## config.mk

```make
export PLATFORM = ihp-sg13g2
export DESIGN_NAME = gray_seq_decoder
export DESIGN_NICKNAME = d
export VERILOG_FILES = /design/src/rtl/gray_seq_decoder.sv
export SDC_FILE = /design/constraint.sdc
export NUM_CORES = 1
export LEC_CHECK = 0
export ABC_CLOCK_PERIOD_IN_PS = 2300
export CAP_MARGIN = 40
export CORE_ASPECT_RATIO = 1.2
export CORE_UTILIZATION = 46
export CTS_BUF_LIST = sg13g2_buf_16
export CTS_CLUSTER_DIAMETER = 40
export DETAILED_ROUTE_END_ITERATION = 10
export DONT_BUFFER_PORTS = 1
export PLACE_DENSITY = 0.63
export SYNTH_ARGS = -nofsm -noshare
export SYNTH_HDL_FRONTEND = slang
export SYNTH_SLANG_ARGS = --single-unit
```

## constraint.sdc

```tcl
create_clock -name CLK -period 2.3 [get_ports CLK]
set_input_delay 0.345 -clock CLK [delete_from_list [all_inputs] [get_ports CLK]]
set_output_delay 0.345 -clock CLK [all_outputs]
set_load 0.005 [all_outputs]
```

## src/rtl/gray_seq_decoder.sv

```systemverilog
// Reflected-gray stream decoder and step checker: registered binary decode, up/down/wrap pulses, and error statistics.
// Optional macro GRAY_DEC_DIR_LOCK_EN adds the DIR input, which makes steps against the locked direction illegal.
module gray_seq_decoder #(
  parameter int unsigned WIDTH     = 4,
  parameter int unsigned ERR_CNT_W = 8
) (
  input  logic                 CLK,
  input  logic                 CDN,
  input  logic                 CLR,
  input  logic                 VALID,
  input  logic [WIDTH-1:0]     G,
`ifdef GRAY_DEC_DIR_LOCK_EN
  input  logic                 DIR,
`endif
  output logic [WIDTH-1:0]     B,
  output logic                 B_VALID,
  output logic                 UP,
  output logic                 DN,
  output logic                 WRAP,
  output logic                 STEP_ERR,
  output logic                 ERR_STICKY,
  output logic [ERR_CNT_W-1:0] ERR_CNT
);

  localparam logic [0:0] ST_IDLE  = 1'b0;
  localparam logic [0:0] ST_TRACK = 1'b1;

  logic [0:0]           state_q, state_d;
  logic [WIDTH-1:0]     b_q, b_d;
  logic                 b_valid_q, b_valid_d;
  logic                 up_q, up_d;
  logic                 dn_q, dn_d;
  logic                 wrap_q, wrap_d;
  logic                 step_err_q, step_err_d;
  logic                 sticky_q, sticky_d;
  logic [ERR_CNT_W-1:0] err_cnt_q, err_cnt_d;

  logic [WIDTH-1:0] g_bin;
  logic [WIDTH-1:0] diff;
  logic             is_up, is_dn, up_ok, dn_ok, illegal;

  always_comb begin
    g_bin = '0;
    g_bin[WIDTH-1] = G[WIDTH-1];
    for (int unsigned i = 1; i < WIDTH; i++) begin
      g_bin[WIDTH-1-i] = g_bin[WIDTH-i] ^ G[WIDTH-1-i];
    end
  end

  // b_q always equals decode(previous sample), so it doubles as the reference register
  always_comb begin
    diff  = g_bin - b_q;
    is_up = (diff == WIDTH'(1));
    is_dn = (diff == '1);
`ifdef GRAY_DEC_DIR_LOCK_EN
    up_ok = is_up && !DIR;
    dn_ok = is_dn && DIR;
`else
    up_ok = is_up;
    dn_ok = is_dn;
`endif
    illegal = (diff != '0) && !up_ok && !dn_ok;
  end

  always_comb begin
    state_d    = state_q;
    b_d        = b_q;
    b_valid_d  = b_valid_q;
    up_d       = 1'b0;
    dn_d       = 1'b0;
    wrap_d     = 1'b0;
    step_err_d = 1'b0;
    sticky_d   = sticky_q;
    err_cnt_d  = err_cnt_q;
    if (CLR) begin
      state_d   = ST_IDLE;
      b_d       = '0;
      b_valid_d = 1'b0;
      sticky_d  = 1'b0;
      err_cnt_d = '0;
    end else if (VALID) begin
      state_d   = ST_TRACK;
      b_d       = g_bin;
      b_valid_d = 1'b1;
      if (state_q == ST_TRACK) begin
        up_d       = up_ok;
        dn_d       = dn_ok;
        wrap_d     = (up_ok && (b_q == '1)) || (dn_ok && (b_q == '0));
        step_err_d = illegal;
        if (illegal) begin
          sticky_d = 1'b1;
          if (err_cnt_q != '1) err_cnt_d = err_cnt_q + ERR_CNT_W'(1);
        end
      end
    end
  end

  always_ff @(posedge CLK or negedge CDN) begin
    if (!CDN) begin
      state_q    <= ST_IDLE;
      b_q        <= '0;
      b_valid_q  <= 1'b0;
      up_q       <= 1'b0;
      dn_q       <= 1'b0;
      wrap_q     <= 1'b0;
      step_err_q <= 1'b0;
      sticky_q   <= 1'b0;
      err_cnt_q  <= '0;
    end else begin
      state_q    <= state_d;
      b_q        <= b_d;
      b_valid_q  <= b_valid_d;
      up_q       <= up_d;
      dn_q       <= dn_d;
      wrap_q     <= wrap_d;
      step_err_q <= step_err_d;
      sticky_q   <= sticky_d;
      err_cnt_q  <= err_cnt_d;
    end
  end

  assign B          = b_q;
  assign B_VALID    = b_valid_q;
  assign UP         = up_q;
  assign DN         = dn_q;
  assign WRAP       = wrap_q;
  assign STEP_ERR   = step_err_q;
  assign ERR_STICKY = sticky_q;
  assign ERR_CNT    = err_cnt_q;

endmodule

```

; ---- Word-level counts from Yosys, hierarchy flattened
; Cells that the tools add are included.
[word_totals]
regBits = 18
in_bits = 8
output_inout_bits = 18
wordCells = 57
[op_classes]
n_reduce_logical = 15
eq_ne = 4
n_mux = 25
bitwise_logic = 3
n_addsub = 2
[ops]
columns = op, count
row1 = $mux 8, 5
row2 = $mux 1, 18
row3 = $add 8x1->8 const B, 1
row4 = $eq 4x4->1 const B, 2
row5 = $mux 4, 2
row6 = $ne 8x8->1 const B, 1
row7 = $reduce_bool 2->1, 4
row8 = $eq 4x1->1 const B, 1
row9 = $logic_and 1x1->1, 4
row10 = $logic_not 4->1, 1
row11 = $reduce_and 4->1, 1
row12 = $reduce_bool 4->1, 1
row13 = $sub 4x4->4, 1
row14 = $reduce_and 3->1, 1
row15 = $xor 1x1->1, 3
row16 = $logic_not 1->1, 2
row17 = $logic_or 1x1->1, 1

; ---- Longest topological paths before layout
[depth]
word_depth = 12
mapped_depth = 9

; ---- Worst setup path after synthesis
; OpenSTA, ideal clock, no wires.
[synth_path]
kind = input-to-reg
from = input G[3]
to = register err_cnt_q[4] (netlist: ERR_CNT[4])
arrival_time_ns = 1.661
path_buffers = 1
stages = 8
setup_time_ns = 0.122
setup_slack_ns = 0.517
cell_sequence = xor2_1 -> mux2_1 -> o21ai_1 -> a221oi_1 -> or4_1 -> buf_4 -> nor4_1 -> mux2_1
[synth_between]
elab_chain_len = 10
word_cells_on_any_way = 13
cone_classes = 1 x add/sub / 2 x eq/ne / 3 x bitwise / 7 x reduce/logical
[synth_lines]
columns = element, line_no
row1 = "start, declared", 11  ; input logic [WIDTH-1:0] G,
row2 = $xor 1x1->1 (3 in a row), 46  ; g_bin[WIDTH-1-i] = g_bin[WIDTH-i] ^ G[WIDTH-1-i];
row3 = $sub 4x4->4 (*), 52  ; diff = g_bin - b_q;
row4 = $eq 4x1->1, 53  ; is_up = (diff == WIDTH'(1));
row5 = $logic_not 1->1, 62  ; illegal = (diff != '0) && !up_ok && !dn_ok;
row6 = $logic_and 1x1->1, 62
row7 = $logic_and 1x1->1 (*), 62
row8 = $reduce_bool 2->1 (no line) (*), n/a
row9 = $reduce_and 4->1 (no line) (*), n/a
row10 = "end signal, assigned", 118  ; err_cnt_q <= err_cnt_d;
row11 = "end, declared", 36  ; logic [ERR_CNT_W-1:0] err_cnt_q, err_cnt_d;
; Mark *: on every way between the ends. The rest lies on a longest branch, timed or not.
; A chain may end at the register's enable or synchronous reset.

; ---- Worst setup path in the final report
[layout_path]
from = register b_q[0] (netlist: B[0])
to = register err_cnt_q[5] (netlist: ERR_CNT[5])
[layout_between]
elab_chain_len = 7
word_cells_on_any_way = 10
cone_classes = 1 x add/sub / 2 x eq/ne / 7 x reduce/logical
[layout_lines]
columns = element, line_no
row1 = "start, declared", 29  ; logic [WIDTH-1:0] b_q, b_d;
row2 = "start signal, assigned", 101  ; b_q <= '0;
row3 = "start signal, assigned", 111  ; b_q <= b_d;
row4 = $sub 4x4->4 (*), 52
row5 = $eq 4x1->1, 53
row6 = $logic_not 1->1, 62
row7 = $logic_and 1x1->1, 62
row8 = $logic_and 1x1->1 (*), 62
row9 = $reduce_bool 2->1 (no line) (*), n/a
row10 = $reduce_and 4->1 (no line) (*), n/a
; Marks and branches as above.

==> flow_summary.yaml <==
sta:
  fmax_ghz: 0.5352
  setup_violations: 0
  skew_ps: 1.027
  slew_viol_final: 0
  worst_pin_slew_ps: 292.1
  hold_viol_final: 0
  drv_fanout: 0
  timing.final.crit_share_pct: 81.24
  rsz0062_at_grt: "no"
  period_needed_ps: 1869
  setup_tns_ps: 0
  slew_headroom_pct: 88.35
  setup_ws_ps: 431.4
clock_tree:
  clk_latency_ps: 130
  cts_setup_buffers: 0
  root_buffer: "buf_16"
  htreeDepth: 2
  cts_buffers: 5
  cts_tree: "done"
  clock_path_buffers: 2
  clk_pin_slew_ps: 20
  cts_resized: 0
  cts_sinks: 18
  cts_hold_buf: 0
floorplan:
  die_h_um: 114.4
  num_tap_cells: 0
  initial_core_util_pct: 48.61
  coreArea_um2: 4971
  die_x_um: 101.2
  io_pins: 26
  dieArea_um2: 11570
  row_count: 20
layout:
  seq_area_um2: 881.8
  n_fill_cell: 304
  drive_above_1_share_pct: 4.545
  num_antenna_cells: 0
  fin_area_um2: 2602
  fin_cells: 176
  multi_input_comb_area_um2: 1408
  area_growth_pct: 7.658
  final_nets: 184
logic_synthesis:
  ys_types: 29
  netlist_area_um2: 2417
  ys_warn_count: 1
  syn_inst: 174
  ys_seq_area_share_pct: 36.49
  avgSynthCellArea_um2: 13.89
  synth-seq-cells: 18
  syn_nets: 182
critical_path:
  r2r-start: "B[0]"
  worstSetupPathType: "reg2reg"
  crit_end: "ERR_CNT[5]"
  cp.buffers_inverters: 1
  crit_arrival_ps: 1880
  crit_chain: "buf_1 -> nor2b_1 -> o21ai_1 -> nand4_1 -> a221oi_1 -> or4_1 -> nor4_1 -> mux2_1"
  slowest_delay_ps: 320
  critPathRequiredTime_ps: 2310
  crit_family: "simple AND/OR/NAND/NOR gates"
  slowest_stage: "or4_1"
  reg2reg_to: "ERR_CNT[5]"
  cp-start-kind: "register"
  critPathLaunch: "B[0]"
  path_max_fanout: 7
  cp.depth: 8
  cp-end-kind: "register"
  r2r_cells: 8
  r2r_setup_slack_ps: 430
placed_design:
  gp_congestion: 0.4837
  dp_cells: 169
  placement.io_buffers: 0
  dpl.hpwl_um: 3699
  dp_slack_ps: 331.7
  placed_area_um2: 2364
hold_path:
  hp-class: "in2reg"
pwr:
  power_mw: 0.9607
  leakage_nw: 156.8
  irDropWorstVdd_v: 0.0006264
  intPower_mw: 0.7961
  power_density_nw_per_um2: 369.2
  power.share.combinational_pct: 9.7
  switching_power_mw: 0.1645
  power.clock.fraction_pct: 43.8
  pwr-share-seq_pct: 46.5
  sw_frac_of_total_pct: 17.12
global_routing:
  grt_max_degree: 23
  grtUsagemetal4_pct: 0.2679
  grt_use_metal2_pct: 17.95
  grt_pass1_vias: 1166
  grt_pass1_wl_um: 7574
  metal3_usage_pct: 7.542
  grt.busiest_layer: "Metal2"
  globalRoute.totalOverflow: 0
  antenna_found_initial: 0
  grt_usage_pct: 5.969
routing:
  drtIter0Drc: 77
  via_per_inst: 6.983
  antenna_left: 0
  wl_per_cell_um: 26.32
  finalWirelength_um: 4633
  vias: 1229
  drc_errors: 0
  dr.pass1.iters: 4
job:
  maxCapViolCount: 0
run_status:
  status: "finished clean"
[flip-flops by register name (all words and copies together) (netlist names)]
register    cells
UP              1
DN              1
ERR_CNT         8
B_VALID         1
STEP_ERR        1
WRAP            1
ERR_STICKY      1
B               4
[power groups by stage]
stage	logic, mW	registers (mW)	clock network [mW]
3_3_place_gp	0.0884	0.450	0
6_report	0.0929	0.447	0.421
5_1_grt	0.103	0.449	0.439
3_5_place_dp	0.0916	0.450	0
2_1_floorplan	0.0860	0.446	0
4_1_cts	0.0918	0.448	0.426
[cell usage after synthesis]
library cell,n,share of area [%]
a21o_1,1,0.53
a21oi_1,8,3.0
a221oi_1,6,3.6
a22oi_1,1,0.45
and2_1,2,0.75
and3_1,1,0.53
and4_1,1,0.60
buf_1,4,1.2
buf_2,5,1.9
buf_4,1,0.60
dfrbpq_1,18,36
inv_1,7,1.6
mux2_1,8,6.0
nand2_1,11,3.3
nand2b_1,11,4.1
nand3_1,9,3.4
nand3b_1,1,0.53
nand4_1,6,2.7
nor2_1,24,7.2
nor2b_1,11,4.1
nor3_1,7,2.6
nor3_2,2,1.4
nor4_1,4,1.8
o21ai_1,10,3.8
or2_1,5,1.9
or3_2,1,0.60
or4_1,1,0.60
xnor2_1,4,2.4
xor2_1,4,2.4
[area by class of cell]
cell class / instances / share of cell area, %
inverters: 7 / 1.464
repair buffers: 5 / 1.395
clock buffers: 5 / 8.717
clock inverters: 2 / 0.4184
flip-flops and latches: 18 / 33.89
multi-input cells: 139 / 54.11
[worst min-delay path by stage]
stage | start | depth (start not counted) | to
2_1_floorplan | ERR_STICKY | 2 | ERR_STICKY
3_3_place_gp | ERR_STICKY | 2 | ERR_STICKY
3_5_place_dp | ERR_STICKY | 2 | ERR_STICKY
4_1_cts | CLR | 1 | B[3]
5_1_grt | CLR | 1 | B[2]
6_report | CLR | 1 | B[3]
[metrics by stage]
| stage | hold WS (ps) | utilization (%) |
|---|---|---|
| after floorplan | 276.6 | - |
| after global placement | 300.7 | 47.55 |
| after detailed placement | 314.0 | 47.55 |
| after CTS | 269.0 | 52.34 |
| after global routing | 276.8 | 52.34 |
| final | 267.7 | 52.34 |
[cells by family after synthesis]
group                     after synthesis  share of synthesized area (%)
xor gates and xnor gates                8                          4.805
and+or+nand+nor                        97                          36.11
DFF                                    18                          36.49
buffers and inverters                  17                          5.255
muxes                                   8                          6.006
AOI/OAI and AO/OA                      26                          11.33
[routing by layer]
layer / wire (um) / up-vias
Metal1: - / 622
Metal2: 2686 / 564
Metal3: 1739 / 40
Metal4: 188 / 3
Metal5: 18 / -
[cells in the final DEF (no fill, tap or decap), types with 8 or more instances in the layout]
master,n
a21oi_1,8
nand2_1,11
nand2b_1,11
inv_1,9
nand3_1,9
nor2_1,24
mux2_1,8
dfrbpq_1,18
o21ai_1,10
nor2b_1,11
No activity file was read; power rests on OpenSTA's default activity.
